## src/rtl/lfsr_pkg.sv

```systemverilog
// Shared constants, tap table and FSM state type for the LFSR stream decryptor.
package lfsr_pkg;

  localparam int MSG_LEN   = 64;
  localparam int TRAIN_LEN = 10;
  localparam int NUM_TAPS  = 9;

  localparam logic [7:0] SPACE = 8'h20;

  localparam logic [6:0] TAP [0:NUM_TAPS-1] = '{
    7'h60, 7'h48, 7'h78, 7'h72, 7'h6A, 7'h69, 7'h5C, 7'h7E, 7'h7B
  };

  typedef enum logic [2:0] {
    IDLE,
    TRAIN,
    STRIP,
    RUN,
    PAD,
    DONE
  } state_t;

  // Lowest set bit of a candidate mask; 0 when the mask is empty.
  function automatic logic [3:0] first_candidate(input logic [NUM_TAPS-1:0] mask);
    logic [3:0] idx;
    idx = 4'd0;
    for (int p = NUM_TAPS - 1; p >= 0; p--) begin
      if (mask[p]) idx = 4'(p);
    end
    return idx;
  endfunction

endpackage

```

## src/rtl/lfsr_step.sv

```systemverilog
// One step of the 7-bit Fibonacci LFSR: shift left, feedback = parity of tapped bits.
module lfsr_step (
  input  logic [6:0] state_in,
  input  logic [6:0] tap,
  output logic [6:0] state_out
);

  assign state_out = {state_in[5:0], ^(state_in & tap)};

endmodule

```

## src/rtl/lfsr_decrypt_stream.sv

```systemverilog
// Trains on a space preamble to recover the LFSR tap/seed, then decrypts a 64-byte stream.
// Optional feature: define PARITY_FLAG_EN to report per-byte parity errors and abort on bad training bytes.
module lfsr_decrypt_stream
  import lfsr_pkg::*;
(
  input  logic       clk,
  input  logic       init_n,
  input  logic       req,
  output logic       ack,
  output logic       err,
  input  logic [7:0] in_data,
  input  logic       in_valid,
  output logic       in_ready,
  output logic [7:0] out_data,
  output logic       out_valid,
  input  logic       out_ready,
  output logic [3:0] ptrn_idx,
  output logic [6:0] lfsr_seed
);

  state_t              state_q, state_d;
  logic                ack_q, ack_d;
  logic                err_q, err_d;
  logic [7:0]          out_data_q, out_data_d;
  logic                out_valid_q, out_valid_d;
  logic [3:0]          ptrn_idx_q, ptrn_idx_d;
  logic [6:0]          lfsr_seed_q, lfsr_seed_d;
  logic [6:0]          lfsr_q, lfsr_d;
  logic [5:0]          in_cnt_q, in_cnt_d;
  logic [6:0]          out_cnt_q, out_cnt_d;
  logic [NUM_TAPS-1:0] mask_q, mask_d;

  logic [6:0]          cand_next [0:NUM_TAPS-1];
  logic [6:0]          lfsr_cur;
  logic [6:0]          obs;
  logic [6:0]          plain;
  logic                perr;
  logic                accept;
  logic                out_free;
  logic                last_in;
  logic                is_space;
  logic [NUM_TAPS-1:0] mask_upd;

  // lfsr_q is the keystream state of the last consumed byte, so each instance
  // predicts the state of the byte now on in_data under its own tap.
  for (genvar p = 0; p < NUM_TAPS; p++) begin : g_step
    lfsr_step u_step (
      .state_in  (lfsr_q),
      .tap       (TAP[p]),
      .state_out (cand_next[p])
    );
  end

  always_comb begin
    lfsr_cur = cand_next[0];
    for (int p = 1; p < NUM_TAPS; p++) begin
      if (ptrn_idx_q == 4'(p)) lfsr_cur = cand_next[p];
    end
  end

`ifdef PARITY_FLAG_EN
  assign perr = ^in_data;
`else
  logic unused_parity_bit;
  assign perr              = 1'b0;
  assign unused_parity_bit = in_data[7];
`endif

  assign obs      = in_data[6:0] ^ SPACE[6:0];
  assign plain    = in_data[6:0] ^ lfsr_cur;
  assign is_space = !perr && (plain == SPACE[6:0]);
  assign out_free = !out_valid_q || out_ready;
  assign in_ready = ((state_q == TRAIN) || (state_q == STRIP) || (state_q == RUN)) && out_free;
  assign accept   = in_valid && in_ready;
  assign last_in  = (in_cnt_q == 6'(MSG_LEN - 1));

  always_comb begin
    for (int p = 0; p < NUM_TAPS; p++) begin
      mask_upd[p] = mask_q[p] && (cand_next[p] == obs);
    end
  end

  always_comb begin
    state_d     = state_q;
    ack_d       = ack_q;
    err_d       = err_q;
    out_data_d  = out_data_q;
    out_valid_d = out_valid_q && !out_ready;
    ptrn_idx_d  = ptrn_idx_q;
    lfsr_seed_d = lfsr_seed_q;
    lfsr_d      = lfsr_q;
    in_cnt_d    = in_cnt_q;
    out_cnt_d   = out_cnt_q;
    mask_d      = mask_q;

    case (state_q)
      IDLE: begin
        if (req) begin
          state_d    = TRAIN;
          ack_d      = 1'b0;
          err_d      = 1'b0;
          in_cnt_d   = 6'd0;
          out_cnt_d  = 7'd0;
          mask_d     = '1;
          ptrn_idx_d = 4'd0;
        end
      end

      TRAIN: begin
        if (accept) begin
          in_cnt_d = in_cnt_q + 6'd1;
          lfsr_d   = obs;
          if (in_cnt_q == 6'd0) begin
            lfsr_seed_d = obs;
          end else begin
            mask_d = mask_upd;
          end
          if (perr) begin
            state_d = DONE;
            ack_d   = 1'b1;
            err_d   = 1'b1;
          end else if (in_cnt_q == 6'(TRAIN_LEN - 1)) begin
            if (mask_upd == '0) begin
              state_d = DONE;
              ack_d   = 1'b1;
              err_d   = 1'b1;
            end else begin
              ptrn_idx_d = first_candidate(mask_upd);
              state_d    = STRIP;
            end
          end
        end
      end

      // Leading spaces after the preamble are dropped; the first real byte opens RUN.
      STRIP: begin
        if (accept) begin
          in_cnt_d = in_cnt_q + 6'd1;
          lfsr_d   = lfsr_cur;
          if (!is_space) begin
            out_data_d  = {perr, plain};
            out_valid_d = 1'b1;
            out_cnt_d   = out_cnt_q + 7'd1;
            state_d     = RUN;
          end
          if (last_in) state_d = PAD;
        end
      end

      RUN: begin
        if (accept) begin
          in_cnt_d    = in_cnt_q + 6'd1;
          lfsr_d      = lfsr_cur;
          out_data_d  = {perr, plain};
          out_valid_d = 1'b1;
          out_cnt_d   = out_cnt_q + 7'd1;
          if (last_in) state_d = PAD;
        end
      end

      PAD: begin
        if (out_free) begin
          out_data_d  = SPACE;
          out_valid_d = 1'b1;
          out_cnt_d   = out_cnt_q + 7'd1;
          if (out_cnt_q == 7'(MSG_LEN - 1)) begin
            state_d = DONE;
            ack_d   = 1'b1;
            err_d   = 1'b0;
          end
        end
      end

      // Wait for the last byte to drain; ack stays high in IDLE until the next req.
      DONE: begin
        if (!out_valid_q) state_d = IDLE;
      end

      default: state_d = IDLE;
    endcase
  end

  always_ff @(posedge clk or negedge init_n) begin
    if (!init_n) begin
      state_q     <= IDLE;
      ack_q       <= 1'b0;
      err_q       <= 1'b0;
      out_data_q  <= 8'h00;
      out_valid_q <= 1'b0;
      ptrn_idx_q  <= 4'd0;
      lfsr_seed_q <= 7'd0;
      lfsr_q      <= 7'd0;
      in_cnt_q    <= 6'd0;
      out_cnt_q   <= 7'd0;
      mask_q      <= '1;
    end else begin
      state_q     <= state_d;
      ack_q       <= ack_d;
      err_q       <= err_d;
      out_data_q  <= out_data_d;
      out_valid_q <= out_valid_d;
      ptrn_idx_q  <= ptrn_idx_d;
      lfsr_seed_q <= lfsr_seed_d;
      lfsr_q      <= lfsr_d;
      in_cnt_q    <= in_cnt_d;
      out_cnt_q   <= out_cnt_d;
      mask_q      <= mask_d;
    end
  end

  assign ack       = ack_q;
  assign err       = err_q;
  assign out_data  = out_data_q;
  assign out_valid = out_valid_q;
  assign ptrn_idx  = ptrn_idx_q;
  assign lfsr_seed = lfsr_seed_q;

endmodule

```

## config.mk

```make
export PLATFORM = asap7
export DESIGN_NAME = lfsr_decrypt_stream
export DESIGN_NICKNAME = d
export VERILOG_FILES = /design/src/rtl/lfsr_pkg.sv /design/src/rtl/lfsr_step.sv /design/src/rtl/lfsr_decrypt_stream.sv
export SDC_FILE = /design/constraint.sdc
export NUM_CORES = 1
export LEC_CHECK = 0
export BUFFER_PORTS_ARGS = -buffer_cell BUFx2_ASAP7_75t_R
export CAP_MARGIN = 15
export CORE_MARGIN = 1
export CORE_UTILIZATION = 60
export CORNER = BC
export DETAILED_ROUTE_END_ITERATION = 8
export HOLD_SLACK_MARGIN = 10.0
export PLACE_DENSITY = 0.91
export RECOVER_POWER = 25
export SETUP_SLACK_MARGIN = 15.0
export SLEW_MARGIN = 20
export SYNTH_ARGS = -nofsm -noshare
export SYNTH_HDL_FRONTEND = slang
export SYNTH_SLANG_ARGS = --single-unit
```

## constraint.sdc

```tcl
# times in ps, capacitances in fF
create_clock -name clk -period 415 [get_ports clk]
set_clock_uncertainty 5 [all_clocks]
set_input_delay 20.75 -clock clk [delete_from_list [all_inputs] [get_ports clk]]
set_output_delay 20.75 -clock clk [all_outputs]
set_load 1 [all_outputs]
```

# ---- After elaboration in Yosys (flattened, before gate mapping)
# Index checks and enable logic that the tools add are counted.
dict set report word_totals {
  ff_bits 54
  latchBits 0
  ram_bits 0
  romBits 0
  in_bits 13
  output_inout_bits 23
  elab_cells 174
  n_memories 0
}
dict set report op_classes {
  n_addsub 2
  mul 0
  n_div 0
  magnitude_cmp 0
  eq_ne 42
  shifts 0
  muxes 71
  n_bitwise 2
  reduce_logical 46
}
# op n
set op_table {}
lappend op_table {{7-bit equality test} 9}
lappend op_table {{7-bit parity} 9}
lappend op_table {{4-bit 2-to-1 mux} 13}
lappend op_table {{7-bit 2-to-1 mux} 7}
lappend op_table {{3-bit 2-to-1 mux} 12}
lappend op_table {{8-bit 2-to-1 mux} 4}
lappend op_table {{7-bit case mux with 4 select lines} 1}
lappend op_table {{9-bit 2-to-1 mux} 3}
lappend op_table {{8-bit case mux with 3 select lines} 1}
lappend op_table {{2-bit != test, second input constant} 11}
lappend op_table {{1-bit 2-to-1 mux} 20}
lappend op_table {{3-bit case mux with 6 select lines} 1}
lappend op_table {{9-bit case mux with 2 select lines} 1}
lappend op_table {{4-bit by 3-bit equality test with 1-bit output, second input constant} 4}
lappend op_table {{7-bit by 6-bit equality test with 1-bit output, second input constant} 2}
lappend op_table {{7-bit case mux with 2 select lines} 1}
lappend op_table {{1-bit logical AND} 12}
lappend op_table {{6-bit 2-to-1 mux} 2}
lappend op_table {{6-bit case mux with 2 select lines} 1}
lappend op_table {{10-bit AND reduction} 1}
lappend op_table {{5-bit AND reduction} 2}
lappend op_table {{9-bit zero test} 1}
lappend op_table {{1-bit case mux with 3 select lines} 3}
lappend op_table {{3-bit AND reduction} 3}
lappend op_table {{27 further kinds} 39}

# ---- Longest topological paths before layout
# Gate-level depths: netlist of the first run.
dict set report logic_depth {
  word_depth 16
  mapped_depth 12
}

# ---- Modules after synthesis
# From an unflattened synthesis of the first run, not the netlist that was laid out.
dict set report hier_totals {
  cells_unflattened 782
  hier_area_um2 99.290
}
# mod n_inst cells_per_inst area_each_um2
set modules_own_cells {}
lappend modules_own_cells {lfsr_decrypt_stream 1 611 77.245}
lappend modules_own_cells {lfsr_step 9 19 2.449}

# ---- Least setup slack after synthesis of the first run
# Ideal clock, no wire load.
dict set report synth_timing {
  path_type {reg2reg}
  start {register lfsr_q[5]}
  end {register out_data_q[2] (netlist: out_data[2])}
  setup_time_ps 15.2
  t_arrival_ps 281.3
  t_required_ps 394.8
  slack_ps 113.5
  stages_incl_launch_ff 12
  path_buffers 2
  period_less_slack_ps 301.5
  path_cell_list {DFFASRHQNx1 -> XNOR2x1 -> XNOR2x1 -> XNOR2x1 -> AO21x2 -> OR3x1 -> OA211x2 -> AO21x1 -> BUFx6f -> BUFx12f -> OA211x2 -> AOI21x1}
}
dict set report synth_between {
  elab_chain_cells 13
  elab_cells_between_ends 19
}
# element line
set synth_rtl {}
lappend synth_rtl {{from (decl)} lfsr_decrypt_stream.sv:28} ;# logic [6:0] lfsr_q, lfsr_d;
lappend synth_rtl {{from (signal assigned)} lfsr_decrypt_stream.sv:204} ;# lfsr_q <= lfsr_d;
lappend synth_rtl {{7-bit parity} lfsr_step.sv:8} ;# assign state_out = {state_in[5:0], ^(state_in & tap)};
lappend synth_rtl {{1-bit 2-to-1 mux (8 in a row)} lfsr_decrypt_stream.sv:57} ;# if (ptrn_idx_q == 4'(p)) lfsr_cur = cand_next[p];
lappend synth_rtl {{7-bit bitwise XOR (*)} lfsr_decrypt_stream.sv:70} ;# assign plain = in_data[6:0] ^ lfsr_cur;
lappend synth_rtl {{7-bit by 6-bit equality test with 1-bit output (*)} lfsr_decrypt_stream.sv:71} ;# assign is_space = !perr && (plain == SPACE[6:0]);
lappend synth_rtl {{2-bit != test (no line) (*)} --}
lappend synth_rtl {{5-bit AND reduction (no line) (*)} --}
lappend synth_rtl {{to (signal assigned)} lfsr_decrypt_stream.sv:200} ;# out_data_q <= out_data_d;
lappend synth_rtl {{to (decl)} lfsr_decrypt_stream.sv:24} ;# logic [7:0] out_data_q, out_data_d;
# Every way passes the cells marked *; elsewhere a longest branch is shown, timed or not.
# A chain may end at the register's enable or synchronous reset.

# ---- Worst setup path in the final report of the first run
dict set report layout_timing {
  start {register lfsr_q[1]}
  end {register out_data_q[0] (netlist: out_data[0])}
}
dict set report layout_between {
  elab_chain_cells 11
  elab_cells_between_ends 18
}
# element line
set layout_rtl {}
lappend layout_rtl {{7-bit parity} lfsr_step.sv:8}
lappend layout_rtl {{1-bit 2-to-1 mux (6 in a row)} lfsr_decrypt_stream.sv:57}
lappend layout_rtl {{7-bit bitwise XOR (*)} lfsr_decrypt_stream.sv:70}
lappend layout_rtl {{7-bit by 6-bit equality test with 1-bit output / 8-bit 2-to-1 mux (equally long branches)} {lfsr_decrypt_stream.sv:71, lfsr_decrypt_stream.sv:140}}
lappend layout_rtl {{2-bit != test (no line) / 8-bit 2-to-1 mux (equally long branches)} --}
lappend layout_rtl {{5-bit AND reduction (no line) / 8-bit case mux with 3 select lines (equally long branches)} --}
# Every way passes the cells marked *; elsewhere a longest branch is shown, timed or not. The select of a mux whose other input is x is not followed.

==> parameters.txt, run 1 <==
Parameter                              Value

Route
  Via count ... around 4k
  Final ANT Viol Nets ... 0
  Final wirelength ... between 1 and 1.5 mm
  Detailed Routing Iterations Pass 1 ... 4
  Detailed-route wire length per cell ... 1.80 um
  Number of vias per cell after detailed routing ... approximately 6.9
  Initial drt markers ... 150
  # DRC ... 0
  M4 wire length ... between 90 and 100 um
  Routed M2 length ... between 300 and 400 um
  WL M3 ... approximately 570 um

Die
  Number of cell rows ... 35
  Core region area ... ~90 sq um
  Initial core utilization ... between 60% and 70%
  Floorplan die width ... around 12 um
  Overall die height ... between 10 and 15 um
  Ports ... 36
  Die area ... 134 sq um

Placement
  IO Port Bufs ... 33
  Global placer's final weighted congestion ... 0.559
  Detailed placer's ending HPWL ... 763 um

Clocking
  Number of resized instances in the post-cts repair step ... 0
  Max clock buf depth ... 2
  Clk sinks ... 53
  Root Buffer ... BUFx2
  Maximum level of the CTS H-tree ... 2
  CTS tree ... done
  Number of CTS-inserted buffers ... 5
  Source-to-sink clock delay at the later pin of the worst-skew pair ... between 40 and 50 ps
  Clock slew at reported path FFs ... between 30 and 40 ps

Logic synthesis
  Sequential element share of the synthesized area ... 36.5%
  Number of storage elements in the synthesis netlist ... between 50 and 60
  Post-synthesis instance area ... ~55 sq um
  Top cell type's share of synthesized area ... between 30% and 40%
  Post-synth ARST share ... between 90% and 100%
  Post-synthesis average cell area ... ~0.13 sq um
  Count of different cell masters after synthesis ... 40
  Most used DFF post-synth ... DFFASRHQNx1
  Top cells by area, synth ... DFFASRHQNx1 (36%), NAND2x1 (6.2%), AO21x1 (4.9%), AOI21x1 (4.4%), AND3x1 (4.1%)
  Synth Instances ... around 400
  Area leader, netlist ... DFFASRHQNx1
  Number of warning messages in the yosys log ... 1

Critical path
  Worst reg2reg path depth ... 9
  Kind of capture point of the worst setup path ... flop
  Crit path required time ... roughly 440 ps
  Critical path class ... reg -> reg
  Critical R2R Launch ... lfsr_q[1]
  Crit path arrival time ... around 390 ps
  Flop2flop setup slack ... a little under 60 ps
  Worst Setup Start Kind ... flop
  Critical-path maximum fanout ... 17
  R2R Path End ... out_data[0]

Global route
  Global-route usage over all layers ... around 9.7%
  Wire length of the first global-routing pass ... ~1.7 mm
  Maximum number of pins on one net before global-route repair ... 54
  Vias in the first global route ... around 3.7k
  Grt total ovfl ... 0

STA
  Count of pins over their slew limit ... 0
  Slew headroom ... about two fifths
  Post-route fraction of the period consumed by the critical path ... 86.1%
  Finish-stage setup viols ... 0
  Final TNS setup ... 0 ps
  Max Clk Rate ... 2.80 GHz
  Worst slew pin tran ... 193 ps
  Number of endpoints with negative hold slack in the final report ... 0
  Worst Hold Slack ... around 8.6 ps
  Min Clock Period, post-route ... about 360 ps
  Setup repair after global routing missed its margin ... no

Status
  Outcome ... finished clean

Pwr
  Largest vdd supply drop ... approximately 7.1 mV
  Leak pwr ... between 30 and 40 nW
  Power density over cell area ... ~25000 nW/um^2

Min path
  Path class of the lowest-slack min-delay path ... in -> async

Layout
  Antenna Cells ... 0
  Number of nets in the layout ... about 520
  Share of post-route cells with drive strength above 1 ... about 29%
  Area added between synthesis and finish ... 13.2%

Run
  MaxCap Viol Count ... 0
critical path, stage by stage (launching register included):
cell and delay (ps):
DFFASRHQNx1 66, XOR2x2 32, AND4x2 35, AND2x2 22
NAND2x1 13, OR3x1 22, OA211x2 30, AO21x1 48
NAND2x2 45, AO21x1 20
placed cells by master, fill, tap and decap left out, types with 2 or more instances in the layout:
cell type,Yosys,layout
OR4x1,6,6
AND5x1,3,3
NAND3x1,5,5
BUFx2,11,63
AND4x2,3,3
XNOR2x1,10,10
OR5x1,2,2
TIEHIx1,1,53
AND2x2,13,13
AND4x1,8,8
INVx1,49,49
DFFASRHQNx1,53,53
XOR2x2,10,10
XNOR2x2,12,12
OR3x1,17,17
AOI21x1,21,21
OA21x2,8,8
AOI22x1,5,5
NAND2x1,39,39
OR2x2,7,7
OAI21x1,6,6
OA211x2,18,18
AO21x1,31,31
NOR2x1,16,16
AO32x1,4,4
AND3x1,26,26
NAND2x2,2,2
AO22x1,2,2
OAI22x1,3,3
Yosys cell counts (3+ instances only):
master / n
XNOR2x1: 10
AO32x1: 4
AO21x1: 31
OR2x2: 7
OAI22x1: 3
OAI21x1: 6
AND3x1: 26
AND2x2: 13
BUFx6f: 6
OA21x2: 8
NOR2x1: 16
AND4x1: 8
NAND3x1: 5
XOR2x2: 10
AOI21x1: 21
OR4x1: 6
OR3x1: 17
INVx1: 49
DFFASRHQNx1: 53
AND5x1: 3
XNOR2x2: 12
AND4x2: 3
NAND2x1: 39
BUFx2: 11
OA211x2: 18
AOI22x1: 5
area by class of cell:
cell class                 instances  area [sq um]
tie                               54          2.36
inverter                          50          2.20
fill                             420          27.4
clock buffer                       6         0.598
tap                               70          2.04
multi-input combinational        282          30.4
timing repair buffer              59          4.32
clock inverter                     2         0.394
sequential                        53          20.1
logic make-up (layout without fill, tap and decap cells):
| logic type | Yosys count | after routing | share of synthesized area, % |
|---|---|---|---|
| AND/OR/NAND/NOR | 150 | 150 | 25.7 |
| AO/OA/AOI/OAI | 100 | 100 | 19.8 |
| buffers and inverters | 72 | 117 | 8.26 |
| flip-flops | 53 | 53 | 36.5 |
| XOR/XNOR | 32 | 32 | 9.58 |
| other | 2 | 54 | 0.159 |
report_power, final:
| group | internal (mW) | leakage (nW) | switching [mW] | total (mW) |
|---|---|---|---|---|
| clock network | 0.0373 | 0.589 | 0.0673 | 0.105 |
| logic | 0.526 | 27.1 | 0.503 | 1.03 |
| registers | 0.317 | 6.20 | 0.112 | 0.430 |
| total | 0.880 | 33.9 | 0.683 | 1.56 |
per-stage QoR:
step	util (%)	total power [mW]	area, sq um	instances	setup WS (ps)
global placement	66.3	1.43	59.6	543	74.8
global route	69.4	1.62	62.4	576	47.8
finish	69.4	1.56	62.4	576	57.8
floorplan	-	1.35	57.4	461	114
detailed placement	66.3	1.44	59.6	543	71.1
CTS	69.4	1.56	62.3	575	61.2
layer usage:
metal  vias to the layer above  share of wire [%]  global-route usage (%)
M1                        1510                  -                       -
M4                          37                9.4                    1.81
M7                           -                  0                       0
M5                           0                2.2                    1.60
M3                         273                 55                    21.4
M2                        2177                 33                    21.9
M6                           0                  0                       0
flip-flops by register name, indices dropped and copies added (netlist names), 3 cells and up:
name	count
in_cnt_q	6
lfsr_q	7
lfsr_seed	7
mask_q	9
out_cnt_q	7
out_data	7
ptrn_idx	4
state_q	3
worst max-delay path by stage:
stage / start / endpoint / slack (ps) / depth (start not counted)
after floorplan: lfsr_q[5] / out_data[2] / 114 / 11
after global placement: lfsr_q[3] / out_data[0] / 75 / 9
after detailed placement: lfsr_q[4] / out_data[0] / 71 / 9
after CTS: lfsr_q[5] / out_data[0] / 61 / 9
after global routing: lfsr_q[1] / out_data[0] / 48 / 9
final: lfsr_q[1] / out_data[0] / 58 / 9
repair_timing:
item                      CTS  global route
hold buffers               24             1
setup buffers               0             0
hold endpoints to repair   48             1
No activity file was read; power rests on OpenSTA's default activity.
==> run 2, diff against run 1 <==
--- a/config.mk
+++ b/config.mk
@@ -8,11 +8,11 @@
 export BUFFER_PORTS_ARGS = -buffer_cell BUFx2_ASAP7_75t_R
 export CAP_MARGIN = 15
 export CORE_MARGIN = 1
-export CORE_UTILIZATION = 60
+export CORE_UTILIZATION = 56
 export CORNER = BC
 export DETAILED_ROUTE_END_ITERATION = 8
 export HOLD_SLACK_MARGIN = 10.0
-export PLACE_DENSITY = 0.91
+export PLACE_DENSITY = 0.86
 export RECOVER_POWER = 25
 export SETUP_SLACK_MARGIN = 15.0
 export SLEW_MARGIN = 20
==> run 2 against run 1 <==
Fmax decreased by 0.12%. Clock power about the same. Largest power group unchanged. Die area increased by 5.9%. Sequential cell count unchanged. Sequential power about the same. Utilization decreased by 4.8 points. Via count decreased by 0.65%. First-iteration DRC count increased by 2.7%.
==> parameters.txt, run 2 (same netlist as run 1, synthesis figures left out) <==
Parameter                              Value

Clocking
  Maximum level of the CTS H-tree ... 2 (unchanged)
  Source-to-sink clock delay at the later pin of the worst-skew pair ... 44 ps (about the same)
  CTS tree ... done
  Root Buffer ... BUFx2
  Number of CTS-inserted buffers ... 5 (unchanged)
  Clk sinks ... 53 (unchanged)
  Max clock buf depth ... 2 (unchanged)
  Clock slew at reported path FFs ... 36 ps (-3 ps)

Global route
  Global-route usage over all layers ... 9.26% (-0.40 points)
  Grt total ovfl ... 0 (unchanged)
  Maximum number of pins on one net before global-route repair ... 54 (unchanged)
  Vias in the first global route ... 3576 (-4.3%)
  Wire length of the first global-routing pass ... 1.71 mm (-1.8%)

Die
  Floorplan die width ... 11.9 um (+2.9%)
  Initial core utilization ... 57.4% (-4.0 points)
  Core region area ... 96.1 sq um (+6.9%)
  Overall die height ... 11.9 um (+2.9%)
  Ports ... 36 (unchanged)
  Die area ... 142 sq um (+5.9%)
  Number of cell rows ... 36 (+2.9%)

Layout
  Final standard cell area without fillers ... 62.1 sq um (-0.49%)
  Finished Core Util ... 64.6% (-4.8 points)
  Area added between synthesis and finish ... 12.6%
  Share of post-route cells with drive strength above 1 ... 28.4% (-0.28 points)
  Commonest non-fill, non-tap cells in the layout ... BUFx2 (62), DFFASRHQNx1 (53), TIEHIx1 (53), INVx1 (49), NAND2x1 (39)
  Post-layout instance count excluding filler cells ... 576 (unchanged)
  Largest register FFs ... 9 (unchanged)
  Number of nets in the layout ... 516 (-0.39%)
  Most common cell after layout, fill and taps aside ... BUFx2
  Register containing the most flip-flops in the final layout ... mask_q
  Count of filler cells inserted in the layout ... 497 (+18%)
  Antenna Cells ... 0 (unchanged)

Route
  Number of vias per cell after detailed routing ... 6.89 (-0.65%)
  # DRC ... 0 (unchanged)
  Final wirelength ... 1.03 mm (-0.29%)
  Detailed-route wire length per cell ... 1.79 um (-0.29%)
  Initial drt markers ... 154 (+2.7%)
  Via count ... 3971 (-0.65%)
  Detailed Routing Iterations Pass 1 ... 3 (-1)
  Final ANT Viol Nets ... 0 (unchanged)

Placement
  Detailed placer's ending HPWL ... 773 um (+1.3%)
  Placed cell count ... 545 (+0.37%)
  Instance area after placement ... 59.6 sq um (about the same)
  Global placer's final weighted congestion ... 0.564 (+0.90%)
  IO Port Bufs ... 33 (unchanged)

STA
  Max Clk Rate ... 2.80 GHz (-0.12%)
  Min Clock Period, post-route ... 358 ps (+0.446 ps)
  Final TNS setup ... 0 ps (unchanged)
  Finish-stage setup viols ... 0 (unchanged)
  Number of endpoints with negative hold slack in the final report ... 0 (unchanged)
  Worst Hold Slack ... 11.8 ps (+3.19 ps)
  Count of pins over their slew limit ... 0 (unchanged)
  Setup repair after global routing missed its margin ... no
  Post-route fraction of the period consumed by the critical path ... 86.2% (+0.11 points)
  Slew headroom ... 41.8% (+2.0 points)
  Worst slew pin tran ... 186 ps (-6.55 ps)

Critical path
  Worst-path cell with the longest stage delay ... DFFASRHQNx1
  Cell Chain, Critical Path ... XNOR2x1 > XNOR2x1 > XNOR2x1 > AO21x2 > OR3x1 > OA211x2 > AO21x1 > NAND2x2 > AO21x1
  Kind of capture point of the worst setup path ... flop
  Longest individual stage delay on the worst path ... 68 ps (+2 ps)
  Crit path top cell by count ... XNOR2x1
  Crit path arrival time ... 384 ps (about the same)
  Worst Setup Start Kind ... flop
  Crit path required time ... 441 ps (about the same)
  Delay-heaviest family, CP ... compound AO/OA/AOI/OAI gates
  Buf/Inv on CP ... 0 (unchanged)
  Crit. path cell count ... 9 (unchanged)
  Worst reg2reg path depth ... 9 (unchanged)
  Critical-path maximum fanout ... 17 (unchanged)
  Critical path class ... reg -> reg

Min path
  Path class of the lowest-slack min-delay path ... in -> async

Pwr
  Power density over cell area ... 25000 nW/um^2 (-0.20%)
  Leak pwr ... 33.8 nW (-0.34%)
  Largest vdd supply drop ... 6.78 mV (-4.2%)

Run
  MaxCap Viol Count ... 0 (unchanged)

Status
  Outcome ... finished clean
==> run 2: where the power goes <==
group	total, mW	internal, mW	switching [mW]
Combinational	1.02	0.524	0.494
Clock	0.102	0.0384	0.0639
Sequential	0.433	0.317	0.115
Total	1.55	0.879	0.673
==> run 2: cell type report <==
cell class / count / area, sq um / area share [%]
sequential: 53 / 20.1 / 32.4
tie: 54 / 2.36 / 3.81
timing repair buffer: 57 / 4.17 / 6.72
clock buffer: 7 / 0.671 / 1.08
multi-input combinational: 282 / 30.4 / 48.9
inverter: 50 / 2.20 / 3.55
tap: 72 / 2.10 / 3.38
clock inverter: 1 / 0.102 / 0.164
==> run 2: stage by stage <==
step	power [mW]	setup slack (ps)
floorplan	1.35	114
global placement	1.42	72.3
detailed placement	1.44	66.1
CTS	1.55	60.8
global route	1.61	50.8
finish	1.55	57.4
==> run 2: repair_timing <==
item | in CTS | in global routing
setup buffers | 0 | 0
hold endpoints to repair | 40 | 0
resized for setup | 0 | 0
hold buffers | 23 | 0
==> run 2: metal layers <==
layer / GRT usage (%) / vias to the layer above / wire [um]
M5: 1.80 / 0 / 20
M3: 19.5 / 270 / 539
M6: 0 / 0 / 0
M2: 21.5 / 2176 / 356
M4: 2.28 / 20 / 117
M1: - / 1505 / -
M7: 0 / - / 0
==> run 2: worst paths after layout <==
kind / start / to / slack (ps)
max in group asynchronous: init_n / mask_q[3] / 318
worst max register to register: lfsr_q[4] / out_data[0] / 57
worst max-delay path: lfsr_q[4] / out_data[0] / 57
worst min-delay path: init_n / out_cnt_q[4] / 12
min in group clk: in_data[4] / lfsr_seed[4] / 12
worst min register to register: mask_q[7] / mask_q[7] / 34
==> run 3, diff against run 2 <==
--- a/config.mk
+++ b/config.mk
@@ -7,6 +7,7 @@
 export LEC_CHECK = 0
 export BUFFER_PORTS_ARGS = -buffer_cell BUFx2_ASAP7_75t_R
 export CAP_MARGIN = 15
+export CORE_ASPECT_RATIO = 2
 export CORE_MARGIN = 1
 export CORE_UTILIZATION = 56
 export CORNER = BC
==> run 3 against run 2 <==
Combinational power is essentially flat. Non-clock buffer count grew 1. Sequential share of layout area shrank 0.61 points. Final area grew 1.9%. Total power grew 0.97%. Die area grew 1.7%. Hold slack gained 1.1 ps. Worst setup slack gained 8.0 ps. Largest cell class unchanged.
==> parameters.txt, run 3 (same netlist as run 1, synthesis figures left out) <==
Parameter                              Value

Global route
  Layer with the highest usage after global routing ... M3
  Vias in the first global route ... 3738 (+4.5%)
  M2 track demand over resource ... 17.5% (-4.0 points)
  Grt total ovfl ... 0 (unchanged)
  Wire length of the first global-routing pass ... 1.77 mm (+3.4%)
  Maximum number of pins on one net before global-route repair ... 54 (unchanged)
  Global-route usage over all layers ... 9.58% (+0.32 points)
  Global Route M4 Usage ... 1.35% (-0.93 points)
  M3 Track Usage GR ... 23.6% (+4.1 points)

Placement
  Global placer's final weighted congestion ... 0.570 (+1.2%)
  IO Port Bufs ... 33 (unchanged)
  Detailed placer's ending HPWL ... 847 um (+9.6%)

Clocking
  CTS tree ... done
  Root Buffer ... BUFx4
  Post-CTS setup-driven buffer insertion count ... 0 (unchanged)
  Clock slew at reported path FFs ... 24 ps (-12 ps)
  Source-to-sink clock delay at the later pin of the worst-skew pair ... 45 ps (about the same)
  Max clock buf depth ... 2 (unchanged)
  Clk sinks ... 53 (unchanged)
  Maximum level of the CTS H-tree ... 2 (unchanged)
  Number of CTS-inserted buffers ... 5 (unchanged)
  Number of resized instances in the post-cts repair step ... 0 (unchanged)
  Hold_buf cts ... 23 (unchanged)

Layout
  Share of post-route cells with drive strength above 1 ... 28.5% (+0.14 points)
  Antenna Cells ... 0 (unchanged)
  Number of nets in the layout ... 517 (+0.19%)
  Register containing the most flip-flops in the final layout ... mask_q
  Area added between synthesis and finish ... 14.8%
  Largest register FFs ... 9 (unchanged)
  Count of filler cells inserted in the layout ... 515 (+3.6%)
  Total area of sequential cells ... 20.1 sq um (unchanged)
  Commonest non-fill, non-tap cells in the layout ... BUFx2 (57), DFFASRHQNx1 (53), TIEHIx1 (53), INVx1 (49), NAND2x1 (39)
  Multi-input gate area ... 30.4 sq um (unchanged)
  Most common cell after layout, fill and taps aside ... BUFx2

Pwr
  Largest vdd supply drop ... 4.82 mV (-29%)
  Leak pwr ... 33.9 nW (+0.28%)
  Switching share of power ... 44.1% (+0.71 points)
  Power density over cell area ... 24800 nW/um^2 (-0.94%)
  Part of the power in registers ... 27.5% (-0.4 points)
  Combinational fraction of design power ... 65.8% (+0.2 points)
  Switch Pwr ... 691 uW (+2.6%)
  Clk network pwr share ... 6.7% (about the same)
  Internal power ... 877 uW (-0.29%)

STA
  Final TNS setup ... 0 ps (unchanged)
  Number of endpoints with negative hold slack in the final report ... 0 (unchanged)
  Slew headroom ... 42.4% (+0.64 points)
  Worst Hold Slack ... 12.9 ps (+1.09 ps)
  Worst slew pin tran ... 184 ps (-2.04 ps)
  Min Clock Period, post-route ... 350 ps (-8.02 ps)
  Setup repair after global routing missed its margin ... no
  Max Clk Rate ... 2.86 GHz (+2.3%)
  Count of pins over their slew limit ... 0 (unchanged)
  Post-route fraction of the period consumed by the critical path ... 84.2% (-1.9 points)
  Finish-stage setup viols ... 0 (unchanged)

Critical path
  Worst Setup Start Kind ... flop
  Kind of capture point of the worst setup path ... flop
  Crit path required time ... 444 ps (+2 ps)
  Crit path arrival time ... 378 ps (-6 ps)
  Critical path class ... reg -> reg
  Critical-path maximum fanout ... 17 (unchanged)

Route
  Detailed-route wire length per cell ... 1.81 um (+0.96%)
  Via count ... 4026 (+1.4%)
  Final wirelength ... 1.10 mm (+6.4%)
  Routed M2 length ... 309 um (-13%)
  M4 wire length ... 76 um (-35%)
  Initial drt markers ... 64 (-58%)
  Number of vias per cell after detailed routing ... 6.63 (-3.8%)
  Final ANT Viol Nets ... 0 (unchanged)
  # DRC ... 0 (unchanged)
  Detailed Routing Iterations Pass 1 ... 4 (+1)
  WL M3 ... 675 um (+25%)

Die
  Ports ... 36 (unchanged)
  Overall die height ... 16.0 um (+34%)
  Core region area ... 95.9 sq um (-0.14%)
  Number of cell rows ... 51 (+42%)
  Initial core utilization ... 57.4% (+0.078 points)
  Floorplan die width ... 9.01 um (-24%)
  Die area ... 144 sq um (+1.7%)

Status
  Outcome ... finished clean

Min path
  Path class of the lowest-slack min-delay path ... in -> reg

Run
  MaxCap Viol Count ... 0 (unchanged)
## run 3: cell types whose count changed in the layout (fill, tap and decap cells not counted)
cell          change
BUFx4             +5
BUFx2             -5
BUFx12            -1
CKINVDCx5p33      +1
INVx4             +1
## run 3: critical path: stages, from the launching register on
cell and delay (ps):
DFFASRHQNx1 65, XNOR2x1 29, XNOR2x1 29, XNOR2x1 20
AO21x2 22, OR3x1 20, OA211x2 30, AO21x1 47
NAND2x2 45, AO21x1 21
## run 3: cell type report
type                            count  share of cell area, %
Sequential cell                    53                   31.8
Clock inverter                      3                  0.807
Tie cell                           54                   3.73
Timing Repair Buffer               58                   6.71
Clock buffer                        5                  0.807
Multi-Input combinational cell    282                   48.0
Inverter                           50                   3.48
Tap cell                          102                   4.70
## run 3: power by group through the flow
stage	clock network (mW)	registers (mW)	logic (mW)
floorplan	0	0.393	0.955
global placement	0	0.433	1.00
detailed placement	0	0.436	1.01
CTS	0.106	0.430	1.03
global route	0.111	0.437	1.07
finish	0.105	0.431	1.03
## run 3: metrics by stage
stage | utilization [%] | cells | power, mW | instance area (sq um) | setup WS [ps]
floorplan | - | 461 | 1.35 | 57.4 | 114
global placement | 63.1 | 575 | 1.43 | 60.5 | 74.8
detailed placement | 63.1 | 575 | 1.45 | 60.5 | 70.0
CTS | 65.9 | 606 | 1.56 | 63.2 | 66.6
global route | 66.0 | 607 | 1.62 | 63.3 | 55.3
finish | 66.0 | 607 | 1.57 | 63.3 | 65.4
## run 3: metal layers
layer	part of all wire, %	vias up
M1	-	1509
M2	28	2243
M3	61	234
M4	6.9	40
M5	3.4	0
M6	0	0
M7	0	-
## run 3: path summary, 6_finish.rpt
path                             from           end  slack, ps  cells after the start
min                        in_data[5]  lfsr_seed[5]         13                      5
max in group asynchronous      init_n     mask_q[5]        326                      2
max                         lfsr_q[4]   out_data[0]         65                      9
min in group asynchronous      init_n   in_cnt_q[4]         15                      2
min reg2reg                 mask_q[8]     mask_q[8]         33                      1
max reg2reg                 lfsr_q[4]   out_data[0]         65                      9
